## src/rtl/lockstep_instr_feeder.sv

```systemverilog
// Drives one stored program into NUM_CH valid/ready channels, stalling a channel after each load/store
// and latching the first RUN cycle on which the channels' ready inputs disagree. Option: LOCKSTEP_SYNC_EN.
module lockstep_instr_feeder #(
    parameter int NUM_CH     = 2,
    parameter int PROG_DEPTH = 4,
    parameter int INSTR_W    = 32,
    parameter int MEMOP_GAP  = 1,
    parameter int CYC_W      = 16,
    localparam int AW        = (PROG_DEPTH > 1) ? $clog2(PROG_DEPTH) : 1
) (
    input  logic                        clk_i,
    input  logic                        rst_ni,
    input  logic                        start_i,
    input  logic                        prog_we_i,
    input  logic [AW-1:0]               prog_waddr_i,
    input  logic [INSTR_W-1:0]          prog_wdata_i,
    output logic [NUM_CH*INSTR_W-1:0]   instr_o,
    output logic [NUM_CH-1:0]           instr_valid_o,
    input  logic [NUM_CH-1:0]           instr_ready_i,
    output logic [NUM_CH-1:0]           ch_done_o,
    output logic                        busy_o,
    output logic                        diverge_o,
    output logic [CYC_W-1:0]            diverge_cycle_o,
    output logic [NUM_CH-1:0]           diverge_mask_o
);

    localparam int              PCW      = $clog2(PROG_DEPTH + 1);
    localparam int              GW       = (MEMOP_GAP > 0) ? $clog2(MEMOP_GAP + 1) : 1;
    localparam logic [PCW-1:0]  PC_END   = PCW'(PROG_DEPTH);
    localparam logic [GW-1:0]   GAP_LD   = GW'(MEMOP_GAP);
    localparam logic [6:0]      OP_LOAD  = 7'b0000011;
    localparam logic [6:0]      OP_STORE = 7'b0100011;

    typedef enum logic [1:0] {S_IDLE, S_RUN, S_DONE} state_e;

    state_e                 state_q, state_d;
    logic [INSTR_W-1:0]     prog_q [PROG_DEPTH];
    logic [INSTR_W-1:0]     prog_d [PROG_DEPTH];
    logic [PCW-1:0]         pc_q   [NUM_CH];
    logic [PCW-1:0]         pc_d   [NUM_CH];
    logic [GW-1:0]          gap_q  [NUM_CH];
    logic [GW-1:0]          gap_d  [NUM_CH];
    logic [CYC_W-1:0]       cyc_q, cyc_d;
    logic                   div_q, div_d;
    logic [CYC_W-1:0]       div_cyc_q, div_cyc_d;
    logic [NUM_CH-1:0]      div_mask_q, div_mask_d;

    logic [NUM_CH-1:0]          vld;
    logic [NUM_CH-1:0]          xfer;
    logic [NUM_CH*INSTR_W-1:0]  instr;
    logic                       all_done;

`ifdef LOCKSTEP_SYNC_EN
    logic [PCW-1:0]             min_pc;
    logic                       gaps_clear;
`endif

    function automatic logic is_memop(input logic [6:0] op);
        return (op == OP_LOAD) || (op == OP_STORE);
    endfunction

    // Offer logic looks only at registered state, so valid never depends on ready.
    always_comb begin
        instr     = '0;
        vld       = '0;
        ch_done_o = '0;
`ifdef LOCKSTEP_SYNC_EN
        min_pc     = PC_END;
        gaps_clear = 1'b1;
        for (int c = 0; c < NUM_CH; c++) begin
            if (pc_q[c] < PC_END) begin
                if (pc_q[c] < min_pc) min_pc = pc_q[c];
                if (gap_q[c] != '0) gaps_clear = 1'b0;
            end
        end
`endif
        for (int c = 0; c < NUM_CH; c++) begin
            for (int s = 0; s < PROG_DEPTH; s++) begin
                if (pc_q[c] == PCW'(s)) instr[c*INSTR_W +: INSTR_W] = prog_q[s];
            end
            vld[c] = (state_q == S_RUN) && (gap_q[c] == '0) && (pc_q[c] < PC_END)
`ifdef LOCKSTEP_SYNC_EN
                     && (pc_q[c] == min_pc) && gaps_clear
`endif
                     ;
            ch_done_o[c] = (pc_q[c] == PC_END);
        end
    end

    always_comb begin
        state_d    = state_q;
        prog_d     = prog_q;
        pc_d       = pc_q;
        gap_d      = gap_q;
        cyc_d      = cyc_q;
        div_d      = div_q;
        div_cyc_d  = div_cyc_q;
        div_mask_d = div_mask_q;
        xfer       = vld & instr_ready_i;
        all_done   = 1'b1;
        case (state_q)
            S_RUN: begin
                for (int c = 0; c < NUM_CH; c++) begin
                    if (gap_q[c] != '0) gap_d[c] = gap_q[c] - GW'(1);
                    if (xfer[c]) begin
                        pc_d[c] = pc_q[c] + PCW'(1);
                        if (is_memop(instr[c*INSTR_W +: 7])) gap_d[c] = GAP_LD;
                    end
                    if (pc_d[c] != PC_END) all_done = 1'b0;
                end
                if (cyc_q != '1) cyc_d = cyc_q + CYC_W'(1);
                if (!div_q && (instr_ready_i != '0) && (instr_ready_i != '1)) begin
                    div_d      = 1'b1;
                    div_cyc_d  = cyc_q;
                    div_mask_d = instr_ready_i;
                end
                // Leave RUN in the same cycle the last transfer lands.
                if (all_done) state_d = S_DONE;
            end
            default: begin
                if (prog_we_i) begin
                    for (int s = 0; s < PROG_DEPTH; s++) begin
                        if (prog_waddr_i == AW'(s)) prog_d[s] = prog_wdata_i;
                    end
                end
                if (start_i) begin
                    state_d    = S_RUN;
                    pc_d       = '{default: '0};
                    gap_d      = '{default: '0};
                    cyc_d      = '0;
                    div_d      = 1'b0;
                    div_cyc_d  = '0;
                    div_mask_d = '0;
                end
            end
        endcase
    end

    always_ff @(posedge clk_i or negedge rst_ni) begin
        if (!rst_ni) begin
            state_q    <= S_IDLE;
            prog_q     <= '{default: '0};
            pc_q       <= '{default: '0};
            gap_q      <= '{default: '0};
            cyc_q      <= '0;
            div_q      <= 1'b0;
            div_cyc_q  <= '0;
            div_mask_q <= '0;
        end else begin
            state_q    <= state_d;
            prog_q     <= prog_d;
            pc_q       <= pc_d;
            gap_q      <= gap_d;
            cyc_q      <= cyc_d;
            div_q      <= div_d;
            div_cyc_q  <= div_cyc_d;
            div_mask_q <= div_mask_d;
        end
    end

    assign instr_o         = instr;
    assign instr_valid_o   = vld;
    assign busy_o          = (state_q == S_RUN);
    assign diverge_o       = div_q;
    assign diverge_cycle_o = div_cyc_q;
    assign diverge_mask_o  = div_mask_q;

endmodule

```

## config.mk

```make
export PLATFORM = asap7
export DESIGN_NAME = lockstep_instr_feeder
export DESIGN_NICKNAME = d
export VERILOG_FILES = /design/src/rtl/lockstep_instr_feeder.sv
export SDC_FILE = /design/constraint.sdc
export NUM_CORES = 1
export LEC_CHECK = 0
export ABC_CLOCK_PERIOD_IN_PS = 600
export BUFFER_PORTS_ARGS = -buffer_cell BUFx2_ASAP7_75t_R
export CORE_MARGIN = 1
export CORE_UTILIZATION = 51
export CORNER = BC
export CTS_BUF_LIST = BUFx16f_ASAP7_75t_R
export CTS_CLUSTER_DIAMETER = 5
export DETAILED_ROUTE_END_ITERATION = 16
export GPL_ROUTABILITY_DRIVEN = 0
export PLACE_DENSITY_LB_ADDON = 0.15
export SLEW_MARGIN = 20
export SYNTH_ARGS = -nofsm -noshare
export SYNTH_HDL_FRONTEND = slang
export SYNTH_SLANG_ARGS = --single-unit
```

## constraint.sdc

```tcl
# times in ps, capacitances in fF
create_clock -name clk_i -period 600 [get_ports clk_i]
set_input_delay 30 -clock clk_i [delete_from_list [all_inputs] [get_ports clk_i]]
set_output_delay 30 -clock clk_i [all_outputs]
set_load 0.5 [all_outputs]
```

## asap7_excerpts/config.mk

```make
# Some lines of asap7/config.mk
# A value set with ?= is a default, which the design's own settings replace.
export DONT_USE_CELLS          = *x1p*_ASAP7* *xp*_ASAP7*
export DONT_USE_CELLS          += SDF* ICG*
export MIN_ROUTING_LAYER       ?= M2
export MIN_CLK_ROUTING_LAYER   ?= M4
export MAX_ROUTING_LAYER       ?= M7
```

## asap7_excerpts/tech.lef

```lef
# Some lines of asap7/lef/asap7_tech_1x_201209.lef
LAYER M2
  TYPE ROUTING ;
  DIRECTION HORIZONTAL ;
  WIDTH 0.018 ;
  PITCH 0.045 0.036 ;
END M2
LAYER M3
  TYPE ROUTING ;
  DIRECTION VERTICAL ;
  PITCH 0.036 ;
  WIDTH 0.018 ;
END M3
LAYER M4
  TYPE ROUTING ;
  DIRECTION HORIZONTAL ;
  PITCH 0.048 ;
  WIDTH 0.024 ;
END M4
LAYER M5
  TYPE ROUTING ;
  DIRECTION VERTICAL ;
  PITCH 0.048 ;
  WIDTH 0.024 ;
END M5
LAYER M6
  TYPE ROUTING ;
  DIRECTION HORIZONTAL ;
  PITCH 0.064 ;
  WIDTH 0.032 ;
END M6
LAYER M7
  TYPE ROUTING ;
  DIRECTION VERTICAL ;
  PITCH 0.064 ;
  WIDTH 0.032 ;
  TYPE ROUTING ;
  DIRECTION VERTICAL ;
END M7
# Some lines of asap7/lef/asap7sc7p5t_28_R_1x_220121a.lef
SITE asap7sc7p5t
  CLASS CORE ;
  SIZE 0.054 BY 0.270 ;
END asap7sc7p5t
```

## asap7_excerpts/setRC.tcl

```tcl
# Some lines of asap7/setRC.tcl
# kohm/um and fF/um, for estimates until the routed wires are extracted.
set_layer_rc -layer M2 -resistance 4.62311E-02 -capacitance 1.84542E-01
set_layer_rc -layer M3 -resistance 3.63251E-02 -capacitance 1.53955E-01
set_layer_rc -layer M4 -resistance 2.03083E-02 -capacitance 1.89434E-01
set_layer_rc -layer M5 -resistance 1.93005E-02 -capacitance 1.71593E-01
set_layer_rc -layer M6 -resistance 1.18619E-02 -capacitance 1.76146E-01
set_layer_rc -layer M7 -resistance 1.25311E-02 -capacitance 1.47030E-01
set_wire_rc -signal -resistance 3.23151E-02 -capacitance 1.73323E-01
set_wire_rc -clock -resistance 5.13971E-02 -capacitance 1.44549E-01
```

## asap7_excerpts/cells.lib

```liberty
/* Parts of the Liberty data used for synthesis and timing (excerpt, values as in the source). It
   holds, for a selection of cell families, the type with the most total area after synthesis of run
   1. Some cells of the worst setup path after layout of run 1 are included. Some of that path's
   arcs have their delay table, in full. Where several tables fit an arc's edges, the slowest sets
   its delay; tables that set no delay on this path are left out. Further tables are examples, with
   their first few index points only. All files have the units and conditions of the first.
   Everything else is left out. */
/* asap7/lib/NLDM/asap7sc7p5t_AO_RVT_FF_nldm_211120.lib.gz */
library (asap7sc7p5t_AO_RVT_FF_nldm_211120) {
  delay_model : table_lookup;
  capacitive_load_unit (1,ff);
  leakage_power_unit : "1pW";
  time_unit : "1ps";
  voltage_unit : "1V";
  nom_temperature : 0;
  nom_voltage : 0.77;
  operating_conditions (PVT_0P77V_0C) {
    process : 1;
    temperature : 0;
    voltage : 0.77;
  }
  lu_table_template (delay_template_7x7_x1) {
    variable_1 : input_net_transition;
    variable_2 : total_output_net_capacitance;
  }
  power_lut_template (power_template_7x7_x1) {
    variable_1 : input_transition_time;
    variable_2 : total_output_net_capacitance;
  }
  cell (AO21x1_ASAP7_75t_R) {
    area : 0.08748;
    leakage_power () {
      value : 82.0151;
    }
    pin (Y) {
      direction : output;
      function : "(A1 * A2) + (B)";
      internal_power () {
        related_pin : "B";
        when : "(!A1 * !A2)";
        rise_power (power_template_7x7_x1) {
          index_1 ("5, 10, 20");
          index_2 ("0.72, 1.44");
          values ( \
            "0.124563, 0.130423", \
            "0.118582, 0.123404", \
            "0.11508, 0.119451" \
          );
        }
      }
    }
    pin (A1) {
      direction : input;
      capacitance : 0.620008;
      rise_capacitance : 0.620008;
      fall_capacitance : 0.611597;
    }
    pin (A2) {
      direction : input;
      capacitance : 0.634173;
      rise_capacitance : 0.634173;
      fall_capacitance : 0.634001;
    }
    pin (B) {
      direction : input;
      capacitance : 0.634463;
      rise_capacitance : 0.626818;
      fall_capacitance : 0.634463;
    }
  }
  cell (AO221x1_ASAP7_75t_R) {
    area : 0.1458;
    pin (Y) {
      direction : output;
      function : "(A1 * A2) + (B1 * B2) + (C)";
      timing () {
        related_pin : "C";
        timing_sense : positive_unate;
        timing_type : combinational;
        when : "(A1 * !A2 * B1 * !B2)";
        cell_fall (delay_template_7x7_x1) {
          index_1 ("5, 10, 20, 40, 80, 160, 320");
          index_2 ("0.72, 1.44, 2.88, 5.76, 11.52, 23.04, 46.08");
          values ( \
            "20.9785, 23.5442, 27.8095, 35.2134, 48.896, 75.6456, 128.899", \
            "22.1031, 24.6781, 28.9409, 36.3468, 50.0355, 76.7738, 130.036", \
            "24.3661, 26.9338, 31.2034, 38.6154, 52.3054, 79.046, 132.306", \
            "28.2095, 30.8302, 35.1951, 42.6487, 56.3436, 83.0767, 136.345", \
            "34.0068, 36.7538, 41.2167, 48.8218, 62.7163, 89.6263, 142.861", \
            "42.6049, 45.5528, 50.1804, 57.9306, 71.8951, 98.8605, 152.445", \
            "55.3827, 58.6774, 63.7571, 71.9128, 86.1203, 113.055, 166.373" \
          );
        }
      }
    }
    pin (A1) {
      direction : input;
      capacitance : 0.524398;
      rise_capacitance : 0.51688;
      fall_capacitance : 0.524398;
    }
    pin (A2) {
      direction : input;
      capacitance : 0.490212;
      rise_capacitance : 0.487368;
      fall_capacitance : 0.490212;
    }
    pin (B1) {
      direction : input;
      capacitance : 0.570435;
      rise_capacitance : 0.570421;
      fall_capacitance : 0.570435;
    }
    pin (B2) {
      direction : input;
      capacitance : 0.537586;
      rise_capacitance : 0.537586;
      fall_capacitance : 0.532511;
    }
    pin (C) {
      direction : input;
      capacitance : 0.534412;
      rise_capacitance : 0.526688;
      fall_capacitance : 0.534412;
    }
  }
}
/* asap7/lib/NLDM/asap7sc7p5t_INVBUF_RVT_FF_nldm_220122.lib.gz */
library (asap7sc7p5t_INVBUF_RVT_FF_nldm_211120) {
  lu_table_template (delay_template_7x7_x1) {
    variable_1 : input_net_transition;
    variable_2 : total_output_net_capacitance;
  }
  cell (BUFx2_ASAP7_75t_R) {
    area : 0.0729;
    pin (Y) {
      direction : output;
      function : "A";
      timing () {
        related_pin : "A";
        timing_sense : positive_unate;
        timing_type : combinational;
        cell_fall (delay_template_7x7_x1) {
          index_1 ("5, 10, 20, 40, 80, 160, 320");
          index_2 ("1.44, 2.88, 5.76, 11.52, 23.04, 46.08, 92.16");
          values ( \
            "13.3951, 15.6055, 19.421, 26.363, 39.8217, 66.6058, 120.096", \
            "15.033, 17.2451, 21.0313, 27.9712, 41.4448, 68.2199, 121.71", \
            "18.1586, 20.3794, 24.1683, 31.066, 44.5322, 71.325, 124.821", \
            "22.9131, 25.2633, 29.1814, 36.1697, 49.6531, 76.4239, 129.922", \
            "29.5341, 32.0679, 36.0939, 43.2757, 56.7233, 83.4518, 136.725", \
            "38.7051, 41.5085, 45.8997, 53.2235, 66.7106, 93.3994, 146.873", \
            "51.8613, 55.0698, 59.9474, 67.7138, 81.4166, 108.192, 161.789" \
          );
        }
      }
    }
    pin (A) {
      direction : input;
      capacitance : 0.577042;
      rise_capacitance : 0.577042;
      fall_capacitance : 0.576706;
    }
  }
}
/* asap7/lib/NLDM/asap7sc7p5t_OA_RVT_FF_nldm_211120.lib.gz */
library (asap7sc7p5t_OA_RVT_FF_nldm_211120) {
  lu_table_template (delay_template_7x7_x1) {
    variable_1 : input_net_transition;
    variable_2 : total_output_net_capacitance;
  }
  cell (OAI22x1_ASAP7_75t_R) {
    area : 0.1458;
    leakage_power () {
      value : 120.078;
    }
    pin (Y) {
      direction : output;
      function : "(!A1 * !A2) + (!B1 * !B2)";
      timing () {
        related_pin : "A2";
        timing_sense : negative_unate;
        timing_type : combinational;
        when : "(!A1 * B1 * !B2)";
        cell_fall (delay_template_7x7_x1) {
          index_1 ("5, 10, 20, 40, 80, 160, 320");
          index_2 ("0.72, 1.44, 2.88, 5.76, 11.52, 23.04, 46.08");
          values ( \
            "6.94884, 8.45835, 11.4301, 17.2277, 28.698, 51.6401, 97.4793", \
            "8.39752, 9.91296, 12.8693, 18.6611, 30.1888, 53.0798, 98.9272", \
            "10.3828, 12.3343, 15.8178, 21.7465, 33.1415, 56.0257, 101.883", \
            "12.8681, 15.4602, 20.0314, 27.3704, 39.3504, 62.3949, 108.431", \
            "15.8736, 19.3218, 25.2681, 34.9945, 50.2744, 74.7643, 120.684", \
            "19.3612, 23.8672, 31.6889, 44.4085, 64.6832, 96.3763, 145.72", \
            "22.835, 28.8255, 38.9396, 55.7316, 82.7521, 124.546, 187.809" \
          );
        }
      }
    }
    pin (A1) {
      direction : input;
      capacitance : 1.19764;
      rise_capacitance : 1.18129;
      fall_capacitance : 1.19764;
    }
    pin (A2) {
      direction : input;
      capacitance : 1.33519;
      rise_capacitance : 1.33519;
      fall_capacitance : 1.33423;
    }
    pin (B1) {
      direction : input;
      capacitance : 1.10439;
      rise_capacitance : 1.10301;
      fall_capacitance : 1.10439;
    }
    pin (B2) {
      direction : input;
      capacitance : 1.24926;
      rise_capacitance : 1.24926;
      fall_capacitance : 1.23281;
    }
  }
}
/* asap7/lib/NLDM/asap7sc7p5t_SIMPLE_RVT_FF_nldm_211120.lib.gz */
library (asap7sc7p5t_SIMPLE_RVT_FF_nldm_250407) {
  cell (NOR2x1_ASAP7_75t_R) {
    area : 0.08748;
    cell_leakage_power : 45.8729;
    leakage_power () {
      value : 45.8729;
    }
    pin (Y) {
      direction : output;
      function : "(!A * !B)";
    }
    pin (A) {
      direction : input;
      capacitance : 1.08944;
      rise_capacitance : 1.05275;
      fall_capacitance : 1.08944;
    }
    pin (B) {
      direction : input;
      capacitance : 1.10419;
      rise_capacitance : 1.10419;
      fall_capacitance : 1.10223;
    }
  }
}
/* asap7/lib/NLDM/asap7sc7p5t_SEQ_RVT_FF_nldm_220123.lib */
library (asap7sc7p5t_SEQ_RVT_FF_nldm_220123) {
  power_lut_template (passive_power_template_7x1) {
    variable_1 : input_transition_time;
  }
  cell (DFFASRHQNx1_ASAP7_75t_R) {
    area : 0.37908;
    leakage_power () {
      value : 190.671;
    }
    pin (QN) {
      direction : output;
      function : "IQN";
    }
    pin (CLK) {
      direction : input;
      capacitance : 0.503152;
      rise_capacitance : 0.503152;
      fall_capacitance : 0.502958;
      internal_power () {
        when : "(!D * !RESETN * !SETN * !QN)";
        rise_power (passive_power_template_7x1) {
          index_1 ("5, 10, 20");
          values ( \
            "0.3345, 0.32966, 0.324972" \
          );
        }
      }
    }
    pin (D) {
      direction : input;
      capacitance : 0.623429;
      rise_capacitance : 0.623429;
      fall_capacitance : 0.620511;
    }
    pin (RESETN) {
      direction : input;
      capacitance : 0.802909;
      rise_capacitance : 0.802909;
      fall_capacitance : 0.800303;
    }
    pin (SETN) {
      direction : input;
      capacitance : 1.16446;
      rise_capacitance : 1.16211;
      fall_capacitance : 1.16446;
    }
    ff (IQN,IQNN) {
      clear : "!SETN";
      clocked_on : "CLK";
      next_state : "!D";
      preset : "!RESETN";
    }
  }
}
```

### Cells and area after synthesis of run 1, for the excerpt's cell types

Cells by type
* DFFASRHQNx1: count 173, total area 65.581 um^2
* AO21x1: count 142, total area 12.422 um^2
* NOR2x1: count 134, total area 11.722 um^2
* OAI22x1: count 70, total area 10.206 um^2
* AO221x1: count 53, total area 7.727 um^2
* BUFx2: count 67, total area 4.884 um^2
* other types (26): count 297, total area 23.532 um^2
* all cells: count 936, total area 136.075 um^2

### Worst setup path after layout of run 1, arc by arc

With extracted wires. A load is pins plus wire; the timer also models wire resistance, so a delay can differ from the table's value at that load.

* kind: register -> output
* clock arrival at the launching flip-flop: 49.3 ps

Arcs
* DFFASRHQNx1: arc CLK->QN, edge in and out rise->rise, wire delay to the input 0.0 ps, input slew 10.1 ps, output load 14.65 fF, arc delay 81.0 ps
* INVx1: arc A->Y, edge in and out rise->fall, wire delay to the input 2.5 ps, input slew 99.2 ps, output load 9.90 fF, arc delay 51.2 ps
* NAND2x1: arc A->Y, edge in and out fall->rise, wire delay to the input 0.6 ps, input slew 73.5 ps, output load 33.01 fF, arc delay 113.6 ps
* OAI22x1: arc A2->Y, edge in and out rise->fall, wire delay to the input 8.2 ps, input slew 218.2 ps, output load 0.67 fF, arc delay 20.3 ps
* AO221x1: arc C->Y, edge in and out fall->fall, wire delay to the input 0.1 ps, input slew 33.9 ps, output load 1.19 fF, arc delay 28.7 ps
* BUFx2: arc A->Y, edge in and out fall->fall, wire delay to the input 0.2 ps, input slew 13.3 ps, output load 0.70 fF, arc delay 14.9 ps

* data arrival time: 370.6 ps
* required time: 570.0 ps
* setup slack: 199.4 ps

==> results of run 1 <==
## cells by family (layout without fill, tap and decap cells)
| group | after synthesis | after routing |
|---|---|---|
| AOI/OAI and AO/OA | 314 | 314 |
| other | 1 | 173 |
| DFF | 173 | 173 |
| and+or+nand+nor | 250 | 250 |
| xor gates and xnor gates | 2 | 2 |
| buffers and inverters | 196 | 320 |
## cell usage after synthesis, types with 8 or more instances
cell type	instances
DFFASRHQNx1	173
INVx1	124
OA21x2	11
AND3x1	12
AND2x2	8
OR4x1	21
OAI21x1	16
OAI22x1	70
AOI21x1	9
NOR2x1	134
BUFx2	67
AND4x1	15
OR2x2	9
AO221x1	53
OR3x1	19
NAND2x1	19
AO21x1	142
## area by class of cell
class / count / area [sq um]
Multi-Input combinational cell: 566 / 59.5
Clock inverter: 15 / 2.17
Inverter: 124 / 5.42
Clock buffer: 17 / 5.45
Sequential cell: 173 / 65.6
Timing Repair Buffer: 164 / 12.6
Fill cell: 1458 / 102
Tie cell: 173 / 7.57
Tap cell: 120 / 3.50
## registers in the layout (all words and copies together) (netlist names)
register,count
cyc_q,16
diverge_cycle_o,16
diverge_mask_o,2
diverge_o,1
gap_q,2
pc_q,6
prog_q,128
state_q,2
## routing by layer
metal  up-vias  part of all wire [%]  GRT usage, %
M7           -                     0             0
M1        3656                     -             -
M2        5648                    36          26.5
M5           0                   2.8          2.44
M3         709                    49          22.2
M6           0                     0             0
M4         112                    12          3.14
## critical path: cells and delay by family, from the launching register on
kind                   cells  cell delay (ps)
and+or+nand+nor            1              114
DFF                        1               81
buffers and inverters      2               66
AOI/OAI and AO/OA          2               49
## how the worst max path moves through the flow
stage	cells after the start	slack (ps)	endpoint	startpoint
final	5	199	instr_o[12]	pc_q[3]
after global routing	5	190	instr_o[12]	pc_q[3]
after CTS	5	200	instr_o[12]	pc_q[3]
after detailed placement	6	227	cyc_q[6]	state_q[0]
after global placement	6	236	cyc_q[6]	state_q[0]
after floorplan	7	377	cyc_q[11]	cyc_q[4]
## power groups by stage
| stage | Sequential [mW] | Clock, mW | Combinational (mW) |
|---|---|---|---|
| after floorplan | 0.908 | 0 | 0.820 |
| after global placement | 0.969 | 0 | 0.957 |
| after detailed placement | 0.968 | 0 | 0.965 |
| after CTS | 0.962 | 0.484 | 0.974 |
| after global routing | 0.978 | 0.496 | 1.03 |
| final | 0.963 | 0.480 | 0.977 |
## per-stage QoR
stage	total power [mW]	util [%]
2_1_floorplan	1.73	-
3_3_place_gp	1.93	57.2
3_5_place_dp	1.93	57.2
4_1_cts	2.42	61.0
5_1_grt	2.50	61.2
6_report	2.42	61.2
==> flow_metrics.env, run 1 <==
export IMPL_dpl_cell_count=1287
export IMPL_die_y_microns=18.3
export IMPL_postSynth_asyncResetShare_pct=100
export IMPL_htree_levels=4
export IMPL_r2r_start="state_q[0]"
export IMPL_r2r_setup_slack_ps=219
export IMPL_whs_endpoint="diverge_mask_o[0]"
export IMPL_synth_comb_area_leader="compound AO/OA/AOI/OAI gates"
export IMPL_syn_area_sq_um=136
export IMPL_wirelength_microns=3080
export IMPL_slew_headroom_pct=25.1
export IMPL_postPlaceCellArea_sq_um=151
export IMPL_grt_max_degree=101
export IMPL_min_path_type="primary input to flop"
export IMPL_die_area_sq_um=336
export IMPL_synth_xor_area_share_pct=0.236
export IMPL_netlist_top_cells_area="DFFASRHQNx1 48%, AO21x1 9.1%, NOR2x1 8.6%"
export IMPL_holdBufCountCts=30
export IMPL_dp_hpwl_microns=1940
export IMPL_p_sw_share_pct=38.3
export IMPL_status="complete, no violations"
export IMPL_critPathSlowestCell="NAND2x1"
export IMPL_drtIter0Drc=287
export IMPL_yosysSeqAreaShare_pct=48.2
export IMPL_crit_fanout=20
export IMPL_power_density_nw_per_um2=15000
export IMPL_worstReg2RegEnd="cyc_q[7]"
export IMPL_cp_start_kind="flop"
export IMPL_ys_warn_count=1
export IMPL_grtUsageTotal_pct=11.0
export IMPL_cts_resized=0
export IMPL_r2r_cells=6
export IMPL_p_switching_uw=926
export IMPL_start_util_pct=51.5
export IMPL_cts_root_buffer="BUFx16f"
export IMPL_synth_compound_area_share_pct=26.6
export IMPL_fp_row_count=60
export IMPL_hold_start="instr_ready_i[1]"
export IMPL_dr_pass1_iters=4
export IMPL_portBuffers=127
export IMPL_p_comb_share_pct=40.4
export IMPL_synth_seq_cells=173
export IMPL_m2Wirelength_microns=1110
export IMPL_worstMarginPinSlew_ps=240
export IMPL_pwr_share_seq_pct=39.8
export IMPL_drv_slew=0
export IMPL_n_antenna_cell=0
export IMPL_endpoint_kind="output port"
export IMPL_worstSetupPathType="flop to output port"
export IMPL_cp_cell_sequence="INVx1 > NAND2x1 > OAI22x1 > AO221x1 > BUFx2"
export IMPL_grt_pass1_vias=9078
export IMPL_synth_top_cell_area_share_pct=48.2
export IMPL_worst_slack_ps=199
export IMPL_synth_simple_area_share_pct=16.8
export IMPL_clock_latency_ps=49
export IMPL_drive_gt1_share_pct=19.5
export IMPL_required_ps=570
export IMPL_layout_common_cells="173 x DFFASRHQNx1, 173 x TIEHIx1, 157 x BUFx2, 142 x AO21x1, 134 x NOR2x1"
export IMPL_clkPwrFrac_pct=19.8
export IMPL_synth_cell_types=32
export IMPL_arrival_ps=371
export IMPL_fp_dieW_microns=18.3
export IMPL_holdWs_ps=1.16
export IMPL_route_m3_wl_microns=1520
export IMPL_fin_nets=1259
export IMPL_cts_tree="done"
export IMPL_wl_per_cell_microns=2.28
export IMPL_boundaryPins=128
export IMPL_setup_viol=0
export IMPL_final_hold_violation_count=0
export IMPL_cts_sink_count=173
export IMPL_drc=0
export IMPL_viasPerCell=7.49
export IMPL_coreArea_sq_um=264
export IMPL_dpl_worst_slack_ps=227
export IMPL_fin_setup_tns_ps=0
export IMPL_grt_pass1_wl_microns=4800
export IMPL_fin_cells=1352
export IMPL_whs_path_depth=3
export IMPL_fin_crit_sh_pct=66.8
export IMPL_clockBufferDepth=2
export IMPL_avgSynthCellArea_sq_um=0.145
export IMPL_internal_power_mw=1.49
export IMPL_finClkSkew_ps=6.79
export IMPL_area_growth_pct=18.9
export IMPL_grt_overflow=0
export IMPL_cap_violations=0
export IMPL_grt_setup_unrepaired="no"
export IMPL_vdd_drop_max_v=0.00545
export IMPL_p_leak_nw=73.3
export IMPL_synthCells=936
export IMPL_path_clk_slew_ps=12
export IMPL_max_stage_delay_ps=114
export IMPL_vias=10100
export IMPL_period_needed_ps=401
export IMPL_fmax_ghz=2.50
export IMPL_route_m4_wl_microns=361
export IMPL_cts_setup_buffers=0
export IMPL_design_area_sq_um=162
export IMPL_cts_buffers=17
export IMPL_yosysTopAreaCell="DFFASRHQNx1"
export IMPL_dominantRegCellSynth="DFFASRHQNx1"
export IMPL_antenna_left=0
export IMPL_synth_fa_ha_area_share_pct=0
No activity file was read; power rests on OpenSTA's default activity.
==> inputs of run 2 (changes only) <==
--- a/config.mk
+++ b/config.mk
@@ -5,7 +5,7 @@
 export SDC_FILE = /design/constraint.sdc
 export NUM_CORES = 1
 export LEC_CHECK = 0
-export ABC_CLOCK_PERIOD_IN_PS = 600
+export ABC_CLOCK_PERIOD_IN_PS = 350
 export BUFFER_PORTS_ARGS = -buffer_cell BUFx2_ASAP7_75t_R
 export CORE_MARGIN = 1
 export CORE_UTILIZATION = 51
==> constraint.sdc (replaced) <==
# times in ps, capacitances in fF
create_clock -name clk_i -period 350 [get_ports clk_i]
set_input_delay 17.5 -clock clk_i [delete_from_list [all_inputs] [get_ports clk_i]]
set_output_delay 17.5 -clock clk_i [all_outputs]
set_load 0.5 [all_outputs]
==> run 2 against run 1 <==
Clock-buffer cell count is the same; die area did not move; global-route usage grew 0.28 points; via count grew 2.9%; clock skew down 0.98 ps; non-clock buffer count rose by 62; critical path depth rose by 3; sequential cell count unchanged; hold slack better by 2.0 ps; design area increased by 3.4%; sequential power is 68% higher; register-to-register slack got worse by 140 ps.
==> flow_metrics.env, run 2 (same netlist as run 1, synthesis figures left out) <==
export IMPL_status="complete, no violations"
export IMPL_design_area_sq_um=167
export IMPL_fin_crit_sh_pct=87.9
export IMPL_arrival_ps=290
export IMPL_wirelength_microns=3150
export IMPL_holdBufCountCts=71
export IMPL_crit_fanout=22
export IMPL_layout_commonest_cell="BUFx2"
export IMPL_seq_area_sq_um=65.6
export IMPL_drive_gt1_share_pct=23.4
export IMPL_cts_tree="done"
export IMPL_whs_endpoint="diverge_mask_o[1]"
export IMPL_path_clk_slew_ps=13
export IMPL_holdWs_ps=3.12
export IMPL_worst_slack_ps=42.4
export IMPL_r2r_setup_slack_ps=76
export IMPL_fp_row_count=60
export IMPL_worstMarginPinSlew_ps=154
export IMPL_cts_setup_buffers=0
export IMPL_final_hold_violation_count=0
export IMPL_fin_setup_tns_ps=0
export IMPL_grt_max_degree=65
export IMPL_power_density_nw_per_um2=25200
export IMPL_cts_root_buffer="BUFx16f"
export IMPL_viasPerCell=7.37
export IMPL_vdd_drop_max_v=0.00865
export IMPL_multi_input_area_sq_um=59.5
export IMPL_htree_levels=4
export IMPL_cts_resized=0
export IMPL_min_path_type="primary input to flop"
export IMPL_worstReg2RegEnd="cyc_q[6]"
export IMPL_cts_buffers=17
export IMPL_wl_per_cell_microns=2.22
export IMPL_portBuffers=127
export IMPL_largest_reg_flops=128
export IMPL_coreArea_sq_um=264
export IMPL_critPathTopFamily="buffers and inverters"
export IMPL_dpl_cell_count=1310
export IMPL_p_leak_nw=77.6
export IMPL_drc=0
export IMPL_cp_start_kind="flop"
export IMPL_fin_cells=1414
export IMPL_cts_sink_count=173
export IMPL_grt_setup_unrepaired="no"
export IMPL_fin_nets=1321
export IMPL_regMostFlops="prog_q"
export IMPL_crit_buf_inv=5
export IMPL_setup_viol=0
export IMPL_whs_path_depth=4
export IMPL_hold_start="instr_ready_i[0]"
export IMPL_dr_pass1_iters=4
export IMPL_grtUsageTotal_pct=11.3
export IMPL_n_antenna_cell=0
export IMPL_postPlaceCellArea_sq_um=154
export IMPL_grt_pass1_wl_microns=4930
export IMPL_critPathSlowestCell="DFFASRHQNx1"
export IMPL_r2r_start="cyc_q[0]"
export IMPL_layout_common_cells="198 x BUFx2, 173 x DFFASRHQNx1, 173 x TIEHIx1, 142 x AO21x1, 134 x NOR2x1"
export IMPL_max_stage_delay_ps=39
export IMPL_fp_dieW_microns=18.3
export IMPL_grt_pass1_vias=9250
export IMPL_die_area_sq_um=336
export IMPL_clockBufferDepth=2
export IMPL_drv_slew=0
export IMPL_antenna_left=0
export IMPL_fmax_ghz=3.25
export IMPL_clock_latency_ps=49
export IMPL_die_y_microns=18.3
export IMPL_worstSetupPathType="flop to output port"
export IMPL_dp_hpwl_microns=2080
export IMPL_cap_violations=0
export IMPL_r2r_cells=5
export IMPL_slew_headroom_pct=51.8
export IMPL_area_growth_pct=22.9
export IMPL_endpoint_kind="output port"
export IMPL_period_needed_ps=308
export IMPL_vias=10400
export IMPL_dpl_worst_slack_ps=79.8
export IMPL_grt_overflow=0
export IMPL_boundaryPins=128
export IMPL_start_util_pct=51.5
export IMPL_required_ps=333
export IMPL_num_fill_cells=1402
export IMPL_drtIter0Drc=258
export IMPL_finClkSkew_ps=5.81
export IMPL_cp_cell_sequence="BUFx3 > INVx1 > AND3x1 > BUFx3 > INVx1 > OAI22x1 > AO221x1 > BUFx2"
## run 2: worst max path at each step
| stage | depth (start not counted) | to | start |
|---|---|---|---|
| finish | 8 | instr_o[5] | pc_q[4] |
| global route | 8 | instr_o[9] | pc_q[4] |
| CTS | 8 | instr_o[16] | pc_q[4] |
| detailed placement | 5 | cyc_q[6] | cyc_q[0] |
| global placement | 5 | cyc_q[6] | cyc_q[0] |
| floorplan | 7 | cyc_q[11] | cyc_q[4] |
## run 2: worst register-to-register path: stages (launching register included)
cell and delay [ps]:
DFFASRHQNx1 64, OR5x1 53, OR4x2 46, OAI22x1 53
AOI21x1 28, AOI21x1 15
## run 2: cell type report
cell class / count / area share [%]
inverters: 124 / 3.24
flip-flops and latches: 173 / 39.2
repair buffers: 226 / 10.4
tie cells: 173 / 4.52
well taps: 120 / 2.09
clock inverters: 15 / 1.71
multi-input cells: 566 / 35.6
clock buffers: 17 / 3.26
## run 2: per-stage QoR
step | total power, mW | util, %
global placement | 3.32 | 58.2
CTS | 4.21 | 63.3
finish | 4.21 | 63.3
global route | 4.34 | 63.3
detailed placement | 3.34 | 58.2
floorplan | 2.96 | -
## run 2: metal layers
metal	GRT usage, %	part of all wire (%)	vias up	wire (microns)
M7	0	0	-	0
M6	0	0	0	0
M5	2.90	2.9	0	91
M4	2.87	12	101	370
M3	21.7	48	745	1510
M2	28.4	37	5797	1180
M1	-	-	3780	-
## run 2: power by group
part	internal [mW]	switching, mW	leakage (nW)
Combinational	0.885	0.850	50.8
Sequential	1.21	0.405	19.9
Clock	0.481	0.376	6.96
==> inputs of run 3 (changes only) <==
--- a/config.mk
+++ b/config.mk
@@ -5,6 +5,7 @@
 export SDC_FILE = /design/constraint.sdc
 export NUM_CORES = 1
 export LEC_CHECK = 0
+export ABC_AREA = 1
 export ABC_CLOCK_PERIOD_IN_PS = 350
 export BUFFER_PORTS_ARGS = -buffer_cell BUFx2_ASAP7_75t_R
 export CORE_MARGIN = 1
==> run 3 against run 2 <==
Synthesized area grew 6.9%; total power down 7.2%; sequential share of layout area decreased by 1.1 points; core utilization down 2.3 points.
==> flow_metrics.env, run 3 <==
export IMPL_antenna_left=0
export IMPL_drtIter0Drc=297
export IMPL_m2Wirelength_microns=1190
export IMPL_route_m3_wl_microns=1550
export IMPL_dominantRegCellSynth="DFFASRHQNx1"
export IMPL_largest_reg_flops=128
export IMPL_postPlaceCellArea_sq_um=163
export IMPL_boundaryPins=128
export IMPL_cp_start_kind="flop"
export IMPL_slew_headroom_pct=44.7
export IMPL_holdBufCountCts=38
export IMPL_endpoint_kind="output port"
export IMPL_synth_seq_cells=173
export IMPL_drive_gt1_share_pct=19.8
export IMPL_dp_hpwl_microns=2080
export IMPL_wirelength_microns=3130
export IMPL_yosysTopAreaCell="DFFASRHQNx1"
export IMPL_required_ps=333
export IMPL_power_density_nw_per_um2=22700
export IMPL_gr_max_usage_layer="M2"
export IMPL_route_m4_wl_microns=322
export IMPL_start_util_pct=51.6
export IMPL_area_growth_pct=18.4
export IMPL_ys_warn_count=1
export IMPL_worstMarginPinSlew_ps=177
export IMPL_clockBufferDepth=2
export IMPL_fmax_ghz=3.26
export IMPL_grtUsageTotal_pct=10.8
export IMPL_p_leak_nw=82.0
export IMPL_vias=10600
export IMPL_portBuffers=127
export IMPL_cts_buffers=17
export IMPL_cts_root_buffer="BUFx16f"
export IMPL_worstSetupPathType="flop to output port"
export IMPL_grt_overflow=0
export IMPL_die_y_microns=18.9
export IMPL_netlist_top_cells_area="DFFASRHQNx1 45%, NOR2x1 12%, AO21x1 9.6%"
export IMPL_period_needed_ps=307
export IMPL_die_area_sq_um=357
export IMPL_yosysSeqAreaShare_pct=45.1
export IMPL_n_antenna_cell=0
export IMPL_crit_fanout=22
export IMPL_fin_crit_sh_pct=87.6
export IMPL_finClkSkew_ps=6.18
export IMPL_fp_dieW_microns=18.9
export IMPL_vdd_drop_max_v=0.00891
export IMPL_layout_commonest_cell="NOR2x1"
export IMPL_coreArea_sq_um=282
export IMPL_grt_max_degree=69
export IMPL_status="complete, no violations"
export IMPL_drc=0
export IMPL_grt_use_m4_pct=2.77
export IMPL_grt_setup_unrepaired="no"
export IMPL_final_hold_violation_count=0
export IMPL_m3_usage_pct=21.8
export IMPL_fp_row_count=62
export IMPL_wl_per_cell_microns=2.04
export IMPL_path_clk_slew_ps=12
export IMPL_design_area_sq_um=172
export IMPL_drv_slew=0
export IMPL_regMostFlops="prog_q"
export IMPL_synth_top_cell_area_share_pct=45.1
export IMPL_fin_setup_tns_ps=0
export IMPL_setup_viol=0
export IMPL_grt_pass1_wl_microns=4930
export IMPL_synthCells=1079
export IMPL_cts_tree="done"
export IMPL_synth_cell_types=35
export IMPL_min_path_type="primary input to flop"
export IMPL_postSynth_asyncResetShare_pct=100
export IMPL_cts_sink_count=173
export IMPL_synth_common_cells="199 x NOR2x1, 198 x INVx1, 173 x DFFASRHQNx1"
export IMPL_cap_violations=0
export IMPL_dr_pass1_iters=4
export IMPL_post_synth_top_count_cell="NOR2x1"
export IMPL_cts_setup_buffers=0
export IMPL_cts_resized=0
export IMPL_avgSynthCellArea_sq_um=0.135
export IMPL_grt_pass1_vias=9576
export IMPL_arrival_ps=289
export IMPL_htree_levels=4
export IMPL_grt_use_m2_pct=26.3
export IMPL_syn_area_sq_um=145
export IMPL_viasPerCell=6.89
export IMPL_layout_common_cells="199 x NOR2x1, 198 x INVx1, 173 x DFFASRHQNx1, 173 x TIEHIx1, 165 x BUFx2"
export IMPL_clock_latency_ps=50
export IMPL_fin_nets=1439
[run 3: cell types whose count changed after synthesis, moves of 21 or more]
| cell | delta |
|---|---|
| NAND2x1 | +60 |
| AO22x1 | +27 |
| NOR2x1 | +65 |
| OAI22x1 | -62 |
| BUFx2 | -42 |
| INVx1 | +74 |
| OR4x1 | -21 |
[run 3: area by class of cell]
type                            count  area (sq um)
Timing Repair Buffer              184          14.1
Fill cell                        1671           110
Tie cell                          173          7.57
Inverter                          201          8.84
Clock inverter                     14          1.14
Tap cell                          124          3.62
Clock buffer                       17          5.45
Sequential cell                   173          65.6
Multi-Input combinational cell    649          65.9
[run 3: worst max-delay path: stages, from the launching register on]
cell,delay [ps]
DFFASRHQNx1,62
NAND2x1,28
NOR2x1,37
BUFx3,41
AND2x2,25
NOR2x1,9
NAND2x1,12
BUFx2,17
[run 3: per-layer routing]
layer	share of wire [%]	vias up
M6	0	0
M2	38	5895
M7	0	-
M3	50	653
M4	10	81
M5	2.0	0
M1	-	3942
[run 3: stage by stage]
| stage | worst slack [ps] | total power, mW | std cells | hold slack (ps) | utilization, % |
|---|---|---|---|---|---|
| 6_report | 43.4 | 3.91 | 1535 | 2.67 | 61.1 |
| 5_1_grt | 34.7 | 4.05 | 1535 | 3.57 | 61.1 |
| 4_1_cts | 39.3 | 3.92 | 1534 | 0.117 | 61.0 |
| 3_5_place_dp | 98.1 | 3.11 | 1465 | 35.2 | 57.7 |
| 3_3_place_gp | 96.1 | 3.10 | 1465 | 34.9 | 57.7 |
| 2_1_floorplan | 152 | 2.76 | 1251 | 0.597 | - |
[run 3: worst paths after layout]
kind                       slack [ps]                  to               start  cells after the start
max                                43          instr_o[1]             pc_q[5]                      7
min                                 3          prog_q[67]     prog_wdata_i[3]                      4
max reg2reg                        89          prog_q[22]          state_q[0]                      7
min reg2reg                        38  diverge_cycle_o[0]  diverge_cycle_o[0]                      1
max in group asynchronous         241          prog_q[92]              rst_ni                      3
min in group asynchronous           6          prog_q[83]              rst_ni                      2
[run 3: logic make-up (layout without fill, tap and decap cells)]
logic type | count (synthesis) | after routing | synth area share [%]
AND/OR/NAND/NOR | 335 | 335 | 21.8
flip-flops | 173 | 173 | 45.1
AO/OA/AOI/OAI | 310 | 310 | 23.0
buffers and inverters | 256 | 416 | 9.59
other | 1 | 173 | 0.0301
XOR/XNOR | 4 | 4 | 0.441
[run 3: report_power, final]
group	switching (mW)	internal (mW)	leakage, nW
sequential	0.234	1.20	19.2
clock	0.335	0.465	6.36
combinational	0.928	0.749	56.5
